==> src/rtl/mem_port_arbiter.sv <==
// rtl/mem_port_arbiter.sv - DM-priority arbiter sharing one single-port memory between IF and DM
// Optional perf counters are compiled in when MEM_ARB_PERF_CNT_EN is defined.
module mem_port_arbiter #(
  parameter int ADDR_W        = 64,
  parameter int DATA_W        = 64,
  parameter int MAX_DM_STREAK = 4
) (
  input  logic              clk,
  input  logic              reset,
  input  logic              if_req,
  input  logic [ADDR_W-1:0] if_addr,
  output logic              if_ack,
  output logic [DATA_W-1:0] if_rdata,
  output logic              if_stall,
  input  logic              dm_req,
  input  logic              dm_we,
  input  logic [ADDR_W-1:0] dm_addr,
  input  logic [DATA_W-1:0] dm_wdata,
  output logic              dm_ack,
  output logic [DATA_W-1:0] dm_rdata,
  output logic              dm_stall,
  output logic              mem_req,
  output logic              mem_we,
  output logic [ADDR_W-1:0] mem_addr,
  output logic [DATA_W-1:0] mem_wdata,
  input  logic [DATA_W-1:0] mem_rdata,
  input  logic              mem_ready
`ifdef MEM_ARB_PERF_CNT_EN
  ,
  output logic [31:0]       perf_if_grants,
  output logic [31:0]       perf_dm_grants,
  output logic [31:0]       perf_conflict_cycles
`endif
);

  localparam int SW = (MAX_DM_STREAK < 1) ? 1 : $clog2(MAX_DM_STREAK + 1);
  localparam logic [SW-1:0] STREAK_MAX = SW'(MAX_DM_STREAK);

  typedef enum logic [1:0] {
    IDLE = 2'd0,
    BUSY = 2'd1,
    RESP = 2'd2
  } state_e;

  state_e            state_q, state_d;
  logic [SW-1:0]     streak_q, streak_d;
  logic              win_dm_q, win_dm_d;
  logic              mem_req_q, mem_req_d;
  logic              mem_we_q, mem_we_d;
  logic [ADDR_W-1:0] mem_addr_q, mem_addr_d;
  logic [DATA_W-1:0] mem_wdata_q, mem_wdata_d;
  logic              if_ack_q, if_ack_d;
  logic              dm_ack_q, dm_ack_d;
  logic [DATA_W-1:0] if_rdata_q, if_rdata_d;
  logic [DATA_W-1:0] dm_rdata_q, dm_rdata_d;
  logic              grant_dm, grant_if;

  always_ff @(posedge clk or posedge reset) begin
    if (reset) begin
      state_q     <= IDLE;
      streak_q    <= '0;
      win_dm_q    <= 1'b0;
      mem_req_q   <= 1'b0;
      mem_we_q    <= 1'b0;
      mem_addr_q  <= '0;
      mem_wdata_q <= '0;
      if_ack_q    <= 1'b0;
      dm_ack_q    <= 1'b0;
      if_rdata_q  <= '0;
      dm_rdata_q  <= '0;
    end else begin
      state_q     <= state_d;
      streak_q    <= streak_d;
      win_dm_q    <= win_dm_d;
      mem_req_q   <= mem_req_d;
      mem_we_q    <= mem_we_d;
      mem_addr_q  <= mem_addr_d;
      mem_wdata_q <= mem_wdata_d;
      if_ack_q    <= if_ack_d;
      dm_ack_q    <= dm_ack_d;
      if_rdata_q  <= if_rdata_d;
      dm_rdata_q  <= dm_rdata_d;
    end
  end

  always_comb begin
    state_d     = state_q;
    streak_d    = streak_q;
    win_dm_d    = win_dm_q;
    mem_req_d   = mem_req_q;
    mem_we_d    = mem_we_q;
    mem_addr_d  = mem_addr_q;
    mem_wdata_d = mem_wdata_q;
    if_ack_d    = 1'b0;
    dm_ack_d    = 1'b0;
    if_rdata_d  = if_rdata_q;
    dm_rdata_d  = dm_rdata_q;
    grant_dm    = 1'b0;
    grant_if    = 1'b0;

    case (state_q)
      IDLE: begin
        // DM wins unless IF has already been passed over MAX_DM_STREAK times in a row.
        grant_dm = dm_req && (!if_req || (streak_q != STREAK_MAX));
        grant_if = if_req && !grant_dm;

        if (!if_req || grant_if) begin
          streak_d = '0;
        end else if (grant_dm) begin
          streak_d = streak_q + SW'(1);
        end

        if (grant_dm) begin
          win_dm_d    = 1'b1;
          mem_req_d   = 1'b1;
          mem_we_d    = dm_we;
          mem_addr_d  = dm_addr;
          mem_wdata_d = dm_wdata;
          state_d     = BUSY;
        end else if (grant_if) begin
          win_dm_d   = 1'b0;
          mem_req_d  = 1'b1;
          mem_we_d   = 1'b0;
          mem_addr_d = if_addr;
          state_d    = BUSY;
        end
      end

      BUSY: begin
        if (mem_ready) begin
          mem_req_d = 1'b0;
          state_d   = RESP;
          if (win_dm_q) begin
            dm_ack_d = 1'b1;
            if (!mem_we_q) begin
              dm_rdata_d = mem_rdata;
            end
          end else begin
            if_ack_d   = 1'b1;
            if_rdata_d = mem_rdata;
          end
        end
      end

      // One dead cycle so a requester still holding req after its ack is not re-served.
      RESP: begin
        state_d = IDLE;
      end

      default: begin
        state_d = IDLE;
      end
    endcase
  end

  assign if_ack    = if_ack_q;
  assign if_rdata  = if_rdata_q;
  assign if_stall  = if_req & ~if_ack_q;
  assign dm_ack    = dm_ack_q;
  assign dm_rdata  = dm_rdata_q;
  assign dm_stall  = dm_req & ~dm_ack_q;
  assign mem_req   = mem_req_q;
  assign mem_we    = mem_we_q;
  assign mem_addr  = mem_addr_q;
  assign mem_wdata = mem_wdata_q;

`ifdef MEM_ARB_PERF_CNT_EN
  logic [31:0] perf_if_q, perf_if_d;
  logic [31:0] perf_dm_q, perf_dm_d;
  logic [31:0] perf_conf_q, perf_conf_d;

  always_ff @(posedge clk or posedge reset) begin
    if (reset) begin
      perf_if_q   <= '0;
      perf_dm_q   <= '0;
      perf_conf_q <= '0;
    end else begin
      perf_if_q   <= perf_if_d;
      perf_dm_q   <= perf_dm_d;
      perf_conf_q <= perf_conf_d;
    end
  end

  // Saturating counters: they stick at all-ones rather than wrapping.
  always_comb begin
    perf_if_d   = perf_if_q;
    perf_dm_d   = perf_dm_q;
    perf_conf_d = perf_conf_q;
    if (grant_if && (perf_if_q != 32'hFFFF_FFFF)) begin
      perf_if_d = perf_if_q + 32'd1;
    end
    if (grant_dm && (perf_dm_q != 32'hFFFF_FFFF)) begin
      perf_dm_d = perf_dm_q + 32'd1;
    end
    if (if_req && dm_req && (perf_conf_q != 32'hFFFF_FFFF)) begin
      perf_conf_d = perf_conf_q + 32'd1;
    end
  end

  assign perf_if_grants       = perf_if_q;
  assign perf_dm_grants       = perf_dm_q;
  assign perf_conflict_cycles = perf_conf_q;
`endif

endmodule

==> config.mk <==
export PLATFORM = asap7
export DESIGN_NAME = mem_port_arbiter
export DESIGN_NICKNAME = d
export VERILOG_FILES = /design/src/rtl/mem_port_arbiter.sv
export SDC_FILE = /design/constraint.sdc
export NUM_CORES = 1
export LEC_CHECK = 0
export BUFFER_PORTS_ARGS = -buffer_cell BUFx2_ASAP7_75t_R
export CAP_MARGIN = 25
export CORE_AREA = 1 1 17.2 25.4
export CORNER = BC
export CTS_BUF_LIST = BUFx4_ASAP7_75t_R BUFx8_ASAP7_75t_R
export DETAILED_ROUTE_END_ITERATION = 10
export DIE_AREA = 0 0 18.2 26.4
export GPL_TIMING_DRIVEN = 1
export PLACE_DENSITY = 0.82
export SLEW_MARGIN = 20
export SYNTH_ARGS = -nofsm -noshare
export SYNTH_HDL_FRONTEND = slang
export SYNTH_SLANG_ARGS = --single-unit
==> constraint.sdc <==
# times in ps, capacitances in fF
create_clock -name clk -period 580 [get_ports clk]
set_clock_uncertainty 10 [all_clocks]
set_input_delay 116 -clock clk [delete_from_list [all_inputs] [get_ports clk]]
set_output_delay 116 -clock clk [all_outputs]
set_load 2 [all_outputs]
==> asap7_excerpts/config.mk <==
# Some lines of asap7/config.mk
# A value set with ?= is a default, which the design's own settings replace.
export DONT_USE_CELLS          = *x1p*_ASAP7* *xp*_ASAP7*
export DONT_USE_CELLS          += SDF* ICG*
export PLACE_DENSITY ?= 0.60
export MIN_ROUTING_LAYER       ?= M2
export MIN_CLK_ROUTING_LAYER   ?= M4
export MAX_ROUTING_LAYER       ?= M7
==> asap7_excerpts/tech.lef <==
# Some lines of asap7/lef/asap7_tech_1x_201209.lef
LAYER M1
  TYPE ROUTING ;
  DIRECTION VERTICAL ;
  PITCH 0.036 ;
  WIDTH 0.018 ;
END M1
LAYER M2
  TYPE ROUTING ;
  DIRECTION HORIZONTAL ;
  WIDTH 0.018 ;
  PITCH 0.045 0.036 ;
END M2
LAYER M3
  TYPE ROUTING ;
  DIRECTION VERTICAL ;
  PITCH 0.036 ;
  WIDTH 0.018 ;
END M3
LAYER M4
  TYPE ROUTING ;
  DIRECTION HORIZONTAL ;
  PITCH 0.048 ;
  WIDTH 0.024 ;
END M4
LAYER M5
  TYPE ROUTING ;
  DIRECTION VERTICAL ;
  PITCH 0.048 ;
  WIDTH 0.024 ;
END M5
LAYER M6
  TYPE ROUTING ;
  DIRECTION HORIZONTAL ;
  PITCH 0.064 ;
  WIDTH 0.032 ;
END M6
LAYER M7
  TYPE ROUTING ;
  DIRECTION VERTICAL ;
  PITCH 0.064 ;
  WIDTH 0.032 ;
  TYPE ROUTING ;
  DIRECTION VERTICAL ;
END M7
# Some lines of asap7/lef/asap7sc7p5t_28_R_1x_220121a.lef
SITE asap7sc7p5t
  CLASS CORE ;
  SIZE 0.054 BY 0.270 ;
END asap7sc7p5t
==> asap7_excerpts/setRC.tcl <==
# Some lines of asap7/setRC.tcl
# Resistance in kohm and capacitance in fF, per um of wire. Final timing uses extracted values instead.
set_layer_rc -layer M2 -resistance 4.62311E-02 -capacitance 1.84542E-01
set_layer_rc -layer M3 -resistance 3.63251E-02 -capacitance 1.53955E-01
set_layer_rc -layer M4 -resistance 2.03083E-02 -capacitance 1.89434E-01
set_layer_rc -layer M5 -resistance 1.93005E-02 -capacitance 1.71593E-01
set_layer_rc -layer M6 -resistance 1.18619E-02 -capacitance 1.76146E-01
set_layer_rc -layer M7 -resistance 1.25311E-02 -capacitance 1.47030E-01
set_wire_rc -signal -resistance 3.23151E-02 -capacitance 1.73323E-01
set_wire_rc -clock -resistance 5.13971E-02 -capacitance 1.44549E-01
==> asap7_excerpts/cells.lib <==
/* Parts of the Liberty data used for synthesis and timing (excerpt, values as in the source). It
   holds, for a selection of cell families, the type with the most total area after synthesis of run
   1. It also covers part of the worst setup path after layout of run 1. Delay tables are given for
   some arcs of that path. Units and nominal conditions, the same in each file, are given once.
   Other cells, attributes and tables are omitted. */
/* asap7/lib/NLDM/asap7sc7p5t_INVBUF_RVT_FF_nldm_220122.lib.gz */
library (asap7sc7p5t_INVBUF_RVT_FF_nldm_211120) {
  delay_model : table_lookup;
  capacitive_load_unit (1,ff);
  leakage_power_unit : "1pW";
  time_unit : "1ps";
  voltage_unit : "1V";
  input_threshold_pct_fall : 50;
  input_threshold_pct_rise : 50;
  nom_temperature : 0;
  nom_voltage : 0.77;
  output_threshold_pct_fall : 50;
  output_threshold_pct_rise : 50;
  slew_lower_threshold_pct_fall : 10;
  slew_lower_threshold_pct_rise : 10;
  slew_upper_threshold_pct_fall : 90;
  slew_upper_threshold_pct_rise : 90;
  operating_conditions (PVT_0P77V_0C) {
    process : 1;
    temperature : 0;
    voltage : 0.77;
  }
  cell (INVx1_ASAP7_75t_R) {
    area : 0.04374;
    leakage_power () {
      value : 32.6162;
    }
    pin (Y) {
      direction : output;
      function : "!A";
      max_capacitance : 46.08;
    }
    pin (A) {
      direction : input;
      capacitance : 0.683716;
    }
  }
}
/* asap7/lib/NLDM/asap7sc7p5t_OA_RVT_FF_nldm_211120.lib.gz */
library (asap7sc7p5t_OA_RVT_FF_nldm_211120) {
  cell (OA21x2_ASAP7_75t_R) {
    area : 0.10206;
    leakage_power () {
      value : 118.393;
    }
    pin (Y) {
      direction : output;
      function : "(A1 * B) + (A2 * B)";
      max_capacitance : 92.16;
    }
    pin (A1) {
      direction : input;
      capacitance : 0.618357;
    }
    pin (A2) {
      direction : input;
      capacitance : 0.64849;
    }
    pin (B) {
      direction : input;
      capacitance : 0.636321;
    }
  }
}
/* asap7/lib/NLDM/asap7sc7p5t_SIMPLE_RVT_FF_nldm_211120.lib.gz */
library (asap7sc7p5t_SIMPLE_RVT_FF_nldm_250407) {
  lu_table_template (delay_template_7x7) {
    variable_1 : input_net_transition;
    variable_2 : total_output_net_capacitance;
  }
  cell (AND2x4_ASAP7_75t_R) {
    area : 0.1458;
    pin (Y) {
      direction : output;
      function : "(A * B)";
      max_capacitance : 184.32;
      timing () {
        related_pin : "B";
        timing_sense : positive_unate;
        timing_type : combinational;
        cell_rise (delay_template_7x7) {
          index_1 ("5, 10, 20, 40, 80, 160, 320");
          index_2 ("2.88, 5.76, 11.52, 23.04, 46.08, 92.16, 184.32");
          values ( \
            "14.0492, 16.5452, 20.8609, 28.7808, 44.1583, 74.7182, 135.736", \
            "15.5063, 17.9984, 22.314, 30.2444, 45.6274, 76.1916, 137.231", \
            "18.0845, 20.5913, 24.9055, 32.8447, 48.2361, 78.8027, 139.829", \
            "21.4356, 23.9774, 28.3677, 36.4382, 51.8432, 82.4045, 143.436", \
            "25.8018, 28.368, 32.7724, 40.7737, 56.2754, 86.9663, 148", \
            "31.0228, 33.8, 38.2879, 46.2863, 61.7711, 92.3017, 153.415", \
            "36.722, 39.8837, 44.7788, 52.8986, 68.2832, 98.8478, 159.849" \
          );
        }
      }
    }
    pin (A) {
      direction : input;
      capacitance : 1.12829;
    }
    pin (B) {
      direction : input;
      capacitance : 1.0873;
    }
  }
  cell (OR3x1_ASAP7_75t_R) {
    area : 0.08748;
    cell_leakage_power : 72.8067;
    leakage_power () {
      value : 72.8067;
    }
    pin (Y) {
      direction : output;
      function : "(A) + (B) + (C)";
      max_capacitance : 46.08;
      timing () {
        related_pin : "C";
        timing_sense : positive_unate;
        timing_type : combinational;
        cell_fall (delay_template_7x7) {
          index_1 ("5, 10, 20, 40, 80, 160, 320");
          index_2 ("0.72, 1.44, 2.88, 5.76, 11.52, 23.04, 46.08");
          values ( \
            "19.7481, 22.3152, 26.5745, 33.9556, 47.627, 74.3527, 127.546", \
            "20.6325, 23.1986, 27.4568, 34.8433, 48.5186, 75.2448, 128.466", \
            "22.3352, 24.8895, 29.1497, 36.5426, 50.231, 76.9363, 130.167", \
            "24.8863, 27.5249, 31.9081, 39.4055, 53.1461, 79.8719, 133.097", \
            "28.8688, 31.6153, 36.1276, 43.787, 57.6517, 84.5071, 137.781", \
            "35.5537, 38.5003, 43.2339, 51.0964, 65.1403, 92.0723, 145.468", \
            "46.9844, 50.262, 55.4162, 63.687, 78.1133, 105.19, 158.615" \
          );
        }
      }
    }
    pin (A) {
      direction : input;
      capacitance : 0.653695;
    }
    pin (B) {
      direction : input;
      capacitance : 0.613187;
    }
    pin (C) {
      direction : input;
      capacitance : 0.646268;
    }
  }
}
/* asap7/lib/NLDM/asap7sc7p5t_SEQ_RVT_FF_nldm_220123.lib */
library (asap7sc7p5t_SEQ_RVT_FF_nldm_220123) {
  lu_table_template (delay_template_7x7) {
    variable_1 : input_net_transition;
    variable_2 : total_output_net_capacitance;
  }
  cell (DFFASRHQNx1_ASAP7_75t_R) {
    area : 0.37908;
    leakage_power () {
      value : 190.671;
    }
    pin (QN) {
      direction : output;
      function : "IQN";
      max_capacitance : 46.08;
      timing () {
        related_pin : "CLK";
        timing_sense : non_unate;
        timing_type : rising_edge;
        cell_rise (delay_template_7x7) {
          index_1 ("5, 10, 20, 40, 80, 160, 320");
          index_2 ("0.72, 1.44, 2.88, 5.76, 11.52, 23.04, 46.08");
          values ( \
            "36.9439, 40.4758, 46.3054, 55.9834, 72.4464, 103.23, 163.707", \
            "38.459, 42.001, 47.8334, 57.5094, 74.0094, 104.727, 165.441", \
            "41.1668, 44.7092, 50.5411, 60.2201, 76.7139, 107.432, 168.159", \
            "45.1073, 48.6359, 54.4694, 64.1477, 80.6348, 111.372, 172.001", \
            "50.24, 53.786, 59.6159, 69.2883, 85.7843, 116.456, 177.253", \
            "56.9003, 60.432, 66.263, 75.9417, 92.3965, 123.158, 183.723", \
            "64.9872, 68.507, 74.3301, 83.9773, 100.474, 131.281, 191.669" \
          );
        }
      }
    }
    pin (CLK) {
      direction : input;
      capacitance : 0.503152;
    }
    pin (D) {
      direction : input;
      capacitance : 0.623429;
    }
    pin (RESETN) {
      direction : input;
      capacitance : 0.802909;
    }
    pin (SETN) {
      direction : input;
      capacitance : 1.16446;
    }
    ff (IQN,IQNN) {
      clear : "!SETN";
      clocked_on : "CLK";
      next_state : "!D";
      preset : "!RESETN";
    }
  }
}
**Word-level counts from Yosys, hierarchy flattened**

Index checks and enable logic that the tools add are counted.
Widths: inputs -> output; s select.

- Multiply operators: 0
- Equality and inequality tests: 4
- Add/sub/neg operators: 1
- Magnitude comparators: 0
- Multiplexer cells: 21
- Reduce and logical (&&, ||, !) cells: 17
- Divide/modulo/power cells: 0
- Shifts and indexed selects: 0
- Bitwise logic cells: 6

Operators with widths:

| operator | number |
|---|---|
| $mux 64 | 2 |
| $mux 1 | 12 |
| $reduce_and 2->1 | 4 |
| $mux 2 | 3 |
| $mux 3 | 2 |
| $ne 3x3->1 const B | 2 |
| $reduce_and 3->1 | 2 |
| $reduce_bool 2->1 | 3 |
| $not 1->1 | 4 |
| $pmux 2 s2 | 1 |
| $reduce_and 4->1 | 1 |
| $add 3x1->3 const B | 1 |
| $and 1x1->1 | 2 |
| $eq 2x1->1 const B | 1 |
| $logic_and 1x1->1 | 2 |
| $logic_not 1->1 | 2 |
| $logic_not 2->1 | 1 |
| $logic_or 1x1->1 | 2 |
| $ne 2x2->1 const B | 1 |
| $pmux 1 s2 | 1 |

- Output and inout bits: 262
- Memories kept: 0
- ROM bits: 0
- Register bits after elaboration: 266
- Latch bits: 0
- RAM bits: 0
- Word-level logic and storage cells: 60

**Depth between registers and ports, before layout**

Gate-level depths: netlist of run 1.

- Depth in word-level cells: 8
- Gate-level depth with buffers: 7
- Gate-level depth less buffers: 4

**Least setup slack after synthesis of run 1**

No wires, ideal clock.

- Path kind: input port to output port
- Start: input port if_req
- End: output port if_stall
- Arrival time: 144.5 ps
- Buffers on the path: 1
- Stages: 2
- Setup slack: 309.5 ps
- Cell sequence: BUFx6f > AND2x2

- Cells in the longest elaborated chain, start to end: 1

RTL lines:

| what | RTL line | RTL |
|---|---|---|
| start, declared | 10 | `input logic if_req,` |
| $and 1x1->1 | 158 | `assign if_stall = if_req & ~if_ack_q;` |
| end, declared | 14 | `output logic if_stall,` |

No other way between the ends.

**Worst setup path after layout of run 1**

- Start: register state_q[0]
- End: register mem_addr_q[60] (netlist: mem_addr[60])

- Cells in the longest elaborated chain, start to end: 2

RTL lines:

| what | RTL line | RTL |
|---|---|---|
| start, declared | 45 | `state_e state_q, state_d;` |
| start signal, assigned | 72 | `state_q <= state_d;` |
| $logic_not 2->1 | 101 | `case (state_q)` |
| $reduce_and 2->1 (no source line) | -- |  |
| end signal, assigned | 77 | `mem_addr_q <= mem_addr_d;` |
| end, declared | 50 | `logic [ADDR_W-1:0] mem_addr_q, mem_addr_d;` |

No other way between the ends.
A chain may end at the register's enable or synchronous reset.

**Cells and area after synthesis of run 1, for the excerpt's cell types**

Cells by type:

| cell | number | total area (um^2) |
|---|---|---|
| DFFASRHQNx1 | 266 | 100.835 |
| OA21x2 | 194 | 19.800 |
| OR3x1 | 193 | 16.884 |
| INVx1 | 270 | 11.810 |
| AND2x4 | 2 | 0.292 |
| other types (19) | 301 | 27.964 |
| total | 1226 | 177.584 |

**Slew, load and delay along the final worst setup path of run 1**

Extracted parasitics: loads include the wires, and delays are computed at the effective capacitance, not at the whole load.

- Path kind: flip-flop to flip-flop
- Launch clock arrival: 65.0 ps

Arc by arc:

| cell | timing arc | transitions | input wire delay (ps) | slew at the input (ps) | fanout | load (fF) | arc delay (ps) | arrival at the output (ps) |
|---|---|---|---|---|---|---|---|---|
| DFFASRHQNx1 | CLK to QN | rise to rise | 0.0 | 12.7 | 6 | 5.26 | 56.1 | 121.1 |
| AND2x4 | B to Y | rise to rise | 0.9 | 42.5 | 5 | 4.31 | 22.8 | 144.7 |
| OAI21x1 | B to Y | rise to fall | 0.6 | 11.7 | 22 | 20.33 | 45.4 | 190.7 |
| BUFx6f | A to Y | fall to fall | 4.6 | 101.3 | 88 | 68.98 | 35.5 | 230.8 |
| OR3x1 | C to Y | fall to fall | 58.1 | 187.2 | 1 | 0.74 | 37.5 | 326.4 |
| OA211x2 | C to Y | fall to fall | 0.1 | 11.2 | 1 | 0.67 | 27.5 | 354.0 |

- Arrival time: 354.0 ps
- Required time: 627.6 ps
- Setup slack: 273.5 ps

==> flow_summary.toml, run 1 <==
[yosys]
ys_warn_count = 1
synth_seq_area_share_pct = 56.8
synth_area_sq_um = 178
yosysMostFrequentCell = "INVx1"
synthTopCellsByCount = "INVx1, DFFASRHQNx1, OA21x2"
yosys.area.top_type = "DFFASRHQNx1"
postSynth.asyncResetShare_pct = 100
ys_types = 24
synth_top_flop_cell = "DFFASRHQNx1"
synth.area.top_cells = "DFFASRHQNx1, OA21x2, OR3x1"
avgSynthCellArea_sq_um = 0.145
ys_seq_elements = 266
synthCells = 1226
netlist.area_leader.share_pct = 56.8

[floorplanning]
die_w_microns = 18.2
design.die.area_sq_um = 480
start_util_pct = 45.3
die_h_microns = 26.4
core-area_sq_um = 392
row_count = 90
io-pin-count = 524

[cts]
clock_latency_ps = 65
cts_buffers = 28
clk_pin_slew_ps = 13
ctsResizeCount = 0
cts-root-buf = "BUFx8"
cts_max_level = 1
clock-sinks = 266
post-cts-setup-buffer-count = 0
cts_hold_buffers = 0
cts_tree = "built"
cts_max_path_buffers = 3

[routing]
vias = 14100
drtPass1Iterations = 4
drt_iter0_drc = 338
vias_per_cell = 6.51
wl_per_cell_microns = 2.18
drt-total-wl_mm = 4.72
drtAntennaViolNets = 0
route.detailed.drc = 0

[place]
place_hpwl_mm = 3.46
place.gp.congestion = 0.586
io_buffers = 523

[worst_hold_path]
hp-class = "reg -> reg"

[critical_path]
critical_path_class = "reg -> reg"
worst-endpoint-required_ps = 628
worst_ep_arrival_time_ps = 354
cp_slowest_stage_delay_ps = 56
cp_cell_sequence = "AND2x4, OAI21x1, BUFx6f, OR3x1, OA211x2"
crit_slowest_cell = "DFFASRHQNx1"
worst-r2r-setup-slack_ps = 274
cp-end-kind = "flip-flop"
startpoint_type = "flip-flop"
cp_max_fo = 88

[finish]
nets = 2232
syn_to_final_growth_pct = 32.1
seq_area_sq_um = 101
multi_input_area_sq_um = 58.2
n_fill_cell = 1971
layout-drive-gt1-share_pct = 46.1
n_antenna_cell = 0

[global_routing]
grt.overflow.total = 0
gr-usage-all-layers_pct = 11.4
grt_max_degree = 129
grt_pass1_vias = 13400
grt_pass1_wl_mm = 7.12

[timing]
min_period_ps = 306
setup_violations = 0
setup_tns_ps = 0
max_freq_mhz = 3260
slew_violations = 0
final-hold-violation-count = 0
period_share_pct = 52.8
worstMarginPinSlew_ps = 274
slew_headroom_pct = 14.3
rsz0062_at_grt = "false"
whs_ps = 29.6

[pwr]
p_leak_nw = 116
power.density_nw_per_um2 = 15500
peakVddDrop_mv = 6.78

[flow_run]
max_cap_viol_count = 0

[outcome]
status = "finished clean"
cells in the final DEF, fill, tap and decap left out, types with 4 or more instances in the layout:
cell type	instances
BUFx8	36
DFFASRHQNx1	266
BUFx6f	4
BUFx4	6
AO21x1	4
INVx1	268
OR3x1	193
NAND2x1	67
BUFx3	7
TIEHIx1	266
OA21x2	194
OR2x2	64
AND2x2	4
BUFx2	523
OA211x2	64
INVx2	6
per-layer routing:
metal | routed length (microns) | global-route usage (%) | share of wire, %
M7 | 0 | 0 | 0
M6 | 0 | 0 | 0
M5 | 269 | 4.08 | 5.7
M4 | 892 | 7.04 | 19
M3 | 2090 | 21.2 | 44
M2 | 1470 | 24.8 | 31
stage by stage:
step / setup slack [ps] / util, % / area, sq um / cells / total power [mW]
global placement: 242 / 57.9 / 227 / 2120 / 3.08
CTS: 284 / 59.8 / 235 / 2170 / 3.65
finish: 274 / 59.8 / 235 / 2170 / 3.64
detailed placement: 246 / 57.9 / 227 / 2120 / 3.10
floorplan: 205 / - / 189 / 1491 / 2.59
global route: 267 / 59.8 / 235 / 2170 / 3.76
critical path: cells and delay by family, from the launching register on:
family	cells	cell delay, ps
compound gates	2	73
buf+inv	1	36
flops	1	56
simple gates	2	60
registers in the layout (all words and copies together) (netlist names):
name,flops
dm_rdata,64
if_rdata,64
mem_we,1
dm_ack,1
win_dm_q,1
streak_q,3
mem_wdata,64
mem_req,1
if_ack,1
mem_addr,64
state_q,2
path summary, 6_finish.rpt:
check | startpoint | endpoint | depth (start not counted)
max | state_q[0] | mem_addr[60] | 5
max in group asynchronous | reset | mem_wdata[23] | 3
min | mem_req | mem_req | 1
max reg2reg | state_q[0] | mem_addr[60] | 5
min reg2reg | mem_req | mem_req | 1
min in group asynchronous | reset | dm_rdata[15] | 2
logic make-up (layout without fill, tap and decap cells):
| logic type | after synthesis | in the layout | synth area share (%) |
|---|---|---|---|
| flip-flops | 266 | 266 | 56.8 |
| buffers and inverters | 355 | 854 | 10.4 |
| other | 1 | 266 | 0.0246 |
| AO/OA/AOI/OAI | 269 | 269 | 16.1 |
| AND/OR/NAND/NOR | 335 | 335 | 16.6 |
power breakdown:
part	switching (mW)	total (mW)	internal [mW]
logic	0.860	1.73	0.870
clock network	0.244	0.552	0.308
registers	0.142	1.36	1.22
total	1.25	3.64	2.40
cell type report:
type,instances,share of cell area [%]
inverters,270,5.07
flip-flops and latches,266,43.0
clock inverters,8,0.224
well taps,180,2.24
multi-input cells,604,24.8
clock buffers,42,2.95
repair buffers,534,16.8
tie cells,266,4.96
No activity file was read; power rests on OpenSTA's default activity.
==> inputs of run 2 (changes only) <==
Settings changed: ABC_AREA from default to 1, CORE_AREA 1 1 17.2 25.4 to 1 1 18.6 27.6, DIE_AREA 0 0 18.2 26.4 to 0 0 19.6 28.6, PLACE_DENSITY 0.82 to 0.77.
Clock period 580 ps to 290 ps, I/O delays scaled along.
==> flow_summary.toml, run 2 <==
[outcome]
status = "finished clean"

[yosys]
avgSynthCellArea_sq_um = 0.147
yosysMostFrequentCell = "INVx1"
postSynth.asyncResetShare_pct = 100
yosys.area.top_type = "DFFASRHQNx1"
synth_seq_area_share_pct = 47.9
ys_types = 21
synthCells = 1437
synth.area.top_cells = "DFFASRHQNx1, AOI21x1, NAND2x1"
synth_top_flop_cell = "DFFASRHQNx1"
ys_warn_count = 1
netlist.area_leader.share_pct = 47.9
synthTopCellsByCount = "INVx1, DFFASRHQNx1, NAND2x1"
synth_area_sq_um = 211
ys_seq_elements = 266

[routing]
drt_iter0_drc = 394
drtPass1Iterations = 4
drtAntennaViolNets = 0
route.detailed.drc = 0
vias = 16900
vias_per_cell = 6.33
drt-total-wl_mm = 5.83
wl_per_cell_microns = 2.18

[place]
place.gp.congestion = 0.600
io_buffers = 523
place_hpwl_mm = 4.31
dp.cells = 2366
pre_cts_slack_ps = 58.2

[finish]
nets = 2722
n_antenna_cell = 0
layout-drive-gt1-share_pct = 38.3
n_fill_cell = 2136
final_cell_mix = "BUFx2, INVx1, DFFASRHQNx1, TIEHIx1, NAND2x1"
seq_area_sq_um = 101
final_cells = 2672
mostFrequentLayoutCell = "BUFx2"
multi_input_area_sq_um = 89.5
syn_to_final_growth_pct = 37.6

[pwr]
p_leak_nw = 135
finalPower_mw = 8.12
power.density_nw_per_um2 = 28000
peakVddDrop_mv = 8.16

[timing]
slew_headroom_pct = 33.8
final-hold-violation-count = 0
worstMarginPinSlew_ps = 212
setup_slack_ps = 28.4
whs_ps = 3.35
max_freq_mhz = 3820
min_period_ps = 262
slew_violations = 0
setup_tns_ps = 0
period_share_pct = 90.2
setup_violations = 0
rsz0062_at_grt = "false"

[global_routing]
gr-usage-all-layers_pct = 12.5
grt.overflow.total = 0
grt_max_degree = 80
grt_pass1_vias = 16400
grt_pass1_wl_mm = 9.03

[critical_path]
startpoint_type = "flip-flop"
critical_path_class = "reg -> reg"
cp-end-kind = "flip-flop"
reg2reg_depth = 6
cp_max_fo = 76
worst-endpoint-required_ps = 339
worst_ep_arrival_time_ps = 310

[cts]
cts_max_path_buffers = 3
clk_pin_slew_ps = 12
cts-root-buf = "BUFx8"
cts_buffers = 29
clock-sinks = 266
cts_max_level = 1
cts_tree = "built"
clock_latency_ps = 64
ctsResizeCount = 0

[floorplanning]
core-area_sq_um = 464
die_h_microns = 28.6
design.die.area_sq_um = 561
io-pin-count = 524
row_count = 98
start_util_pct = 45.4
die_w_microns = 19.6

[worst_hold_path]
holdPathStages = 3
hp-class = "in -> reg"

[flow_run]
max_cap_viol_count = 0
## run 2: metrics by stage
| step | cell area [sq um] | util, % |
|---|---|---|
| 2_1_floorplan | 222 | - |
| 3_3_place_gp | 264 | 56.8 |
| 3_5_place_dp | 264 | 56.8 |
| 4_1_cts | 290 | 62.4 |
| 5_1_grt | 290 | 62.4 |
| 6_report | 290 | 62.4 |
## run 2: per-layer routing
layer / vias to the layer above / global-route usage (%) / wire, microns
M6: 0 / 0 / 2
M7: - / 0 / 0
M5: 4 / 3.41 / 255
M3: 1395 / 25.0 / 2770
M4: 245 / 6.56 / 947
M2: 9081 / 26.5 / 1850
M1: 6194 / - / -
## run 2: final timing paths
path / start / endpoint / slack [ps]
worst max-delay path: streak_q[0] / mem_addr[28] / 28
worst min-delay path: dm_addr[24] / mem_addr[24] / 3
worst max register to register: streak_q[0] / mem_addr[28] / 28
worst min register to register: if_rdata[49] / if_rdata[49] / 28
max in group asynchronous: reset / mem_addr[15] / 147
min in group asynchronous: reset / if_rdata[53] / 14
## run 2: worst max-delay path, cell delays in order (launching register included)
cell	delay (ps)
DFFASRHQNx1	57
NAND2x1	22
OAI21x1	19
BUFx24	28
AOI21x1	29
AOI21x1	9
BUFx2	15
## run 2: logic make-up (layout without fill, tap and decap cells)
kind of cell / count (synthesis) / in the layout / synth area share, %
buffers and inverters: 370 / 1144 / 9.71
XOR/XNOR: 1 / 1 / 0.0761
AO/OA/AOI/OAI: 329 / 329 / 18.2
other: 1 / 266 / 0.0208
AND/OR/NAND/NOR: 470 / 470 / 24.1
flip-flops: 266 / 266 / 47.9
## run 2: final cells by class
class | instances | share of cell area (%)
Inverter | 273 | 4.15
Tap cell | 196 | 1.97
Multi-Input combinational cell | 800 | 30.9
Timing Repair Buffer | 824 | 21.8
Tie cell | 266 | 4.01
Clock inverter | 5 | 0.101
Clock buffer | 42 | 2.33
Sequential cell | 266 | 34.8
## run 2: power breakdown
group          switching, mW  internal [mW]  total (mW)
logic                   2.50           1.80        4.30
clock network          0.486          0.596        1.08
registers              0.363           2.38        2.74
total                   3.35           4.77        8.12
## run 2: repair_timing
action,CTS,global route
setup buffers,0,0
setup endpoints to repair,0,0
endpoints found under the hold margin,273,3
hold buffers,258,1
==> inputs of run 3 (changes only) <==
Settings changed: ABC_AREA 1 to default, CORE_AREA 1 1 18.6 27.6 to 1 1 17.2 25.4, DIE_AREA 0 0 19.6 28.6 to 0 0 18.2 26.4, MAX_ROUTING_LAYER from default to M5, PLACE_DENSITY 0.77 to 0.79.
==> flow_summary.toml, run 3 (synthesis gave the netlist of run 1 again) <==
[outcome]
status = "finished clean"

[global_routing]
gr-usage-all-layers_pct = 15.3
grt_pass1_vias = 13600
grt.overflow.total = 0
grt_max_degree = 67
grt_pass1_wl_mm = 7.32

[routing]
vias = 14400
drt_iter0_drc = 355
drt-total-wl_mm = 4.83
drtAntennaViolNets = 0
vias_per_cell = 6.37
route.detailed.drc = 0
drtPass1Iterations = 4
wl_per_cell_microns = 2.14

[timing]
setup_slack_ps = 47.8
worstMarginPinSlew_ps = 140
setup_tns_ps = 0
period_share_pct = 83.5
max_freq_mhz = 4130
rsz0062_at_grt = "false"
final-hold-violation-count = 0
setup_violations = 0
slew_violations = 0
whs_ps = 6.21
min_period_ps = 242
slew_headroom_pct = 56.3

[finish]
syn_to_final_growth_pct = 36.4
seq_area_sq_um = 101
n_antenna_cell = 0
layout-drive-gt1-share_pct = 48.4
multi_input_area_sq_um = 58.2
final_cell_mix = "BUFx2, INVx1, DFFASRHQNx1, TIEHIx1, OA21x2"
mostFrequentLayoutCell = "BUFx2"
nets = 2322
design_area_sq_um = 242
n_fill_cell = 1960

[place]
pre_cts_slack_ps = 31.7
placed_cell_area_sq_um = 230
place_hpwl_mm = 3.58
io_buffers = 523
place.gp.congestion = 0.650

[worst_hold_path]
hp-class = "in -> async"

[pwr]
power.density_nw_per_um2 = 30400
p_leak_nw = 121
peakVddDrop_mv = 12.5

[floorplanning]
die_h_microns = 26.4
die_w_microns = 18.2
row_count = 90
start_util_pct = 45.3
design.die.area_sq_um = 480
io-pin-count = 524
core-area_sq_um = 392

[cts]
cts_max_path_buffers = 3
clk_pin_slew_ps = 12
cts_max_level = 1
cts_buffers = 29
ctsResizeCount = 0
clock-sinks = 266
post-cts-setup-buffer-count = 0
cts_tree = "built"
clock_latency_ps = 66
cts-root-buf = "BUFx8"

[critical_path]
worst-r2r-setup-slack_ps = 48
reg2reg_from = "state_q[0]"
crit_slowest_cell = "DFFASRHQNx1"
worst_ep_arrival_time_ps = 290
reg2reg_depth = 6
critical_path_class = "reg -> reg"
reg2reg_to = "mem_addr[59]"
startpoint_type = "flip-flop"
cp_slowest_stage_delay_ps = 56
cp_max_fo = 53
cp-end-kind = "flip-flop"
cpMostUsedCell = "BUFx6f"
cp_cell_sequence = "AND2x4, OAI21x1, BUFx6f, BUFx6f, OR3x1, OA211x2"
worst-endpoint-required_ps = 338

[flow_run]
max_cap_viol_count = 0
run 3: cell types whose count changed in the layout (fill, tap and decap cells not counted), moves of 65 or more:
cell / delta
AOI21x1: -194
BUFx2: -192
NAND2x1: -132
NAND3x1: -65
NOR2x1: -70
OA21x2: +194
OAI21x1: -130
OR3x1: +193
run 3: layer usage:
layer / global-route usage [%] / wire [microns] / up-vias
M3: 22.2 / 2160 / 1278
M7: - / 0 / -
M6: - / 0 / 0
M4: 6.90 / 876 / 217
M1: - / - / 5284
M5: 3.56 / 242 / 0
M2: 25.8 / 1550 / 7622
run 3: worst max-delay path by stage:
stage,startpoint,endpoint,slack [ps],cells past startpoint
2_1_floorplan,reset,dm_ack,59,1
3_3_place_gp,if_req,mem_wdata[60],35,6
3_5_place_dp,if_req,mem_wdata[5],32,6
4_1_cts,streak_q[1],mem_wdata[63],55,5
5_1_grt,state_q[1],dm_rdata[24],44,5
6_report,state_q[0],mem_addr[59],48,6
run 3: critical path: cells and delay by family, from the launching register on:
| kind | cells | cell delay [ps] |
|---|---|---|
| compound gates | 2 | 41 |
| flops | 1 | 56 |
| buf+inv | 2 | 48 |
| simple gates | 2 | 51 |
run 3: where the power goes:
part / switching, mW / internal [mW]
logic: 1.74 / 1.76
registers: 0.285 / 2.44
clock network: 0.482 / 0.644
total: 2.50 / 4.85
run 3: layout make-up:
| type | instances | area share [%] |
|---|---|---|
| clock buffer | 47 | 3.03 |
| tap | 180 | 2.17 |
| tie | 266 | 4.80 |
| multi-input combinational | 604 | 24.0 |
| clock inverter | 3 | 0.0963 |
| sequential | 266 | 41.6 |
| inverter | 270 | 4.91 |
| timing repair buffer | 623 | 19.3 |
run 3: what timing repair did:
item	4_1_cts	5_1_grt
hold endpoints to repair	83	0
hold buffers	67	0
endpoints found under the setup margin	0	0
run 3: per-stage QoR:
step	power, mW	instances	util [%]
2_1_floorplan	5.16	1491	-
3_3_place_gp	6.19	2142	58.6
3_5_place_dp	6.22	2142	58.6
4_1_cts	7.37	2259	61.7
5_1_grt	7.59	2259	61.7
6_report	7.35	2259	61.7
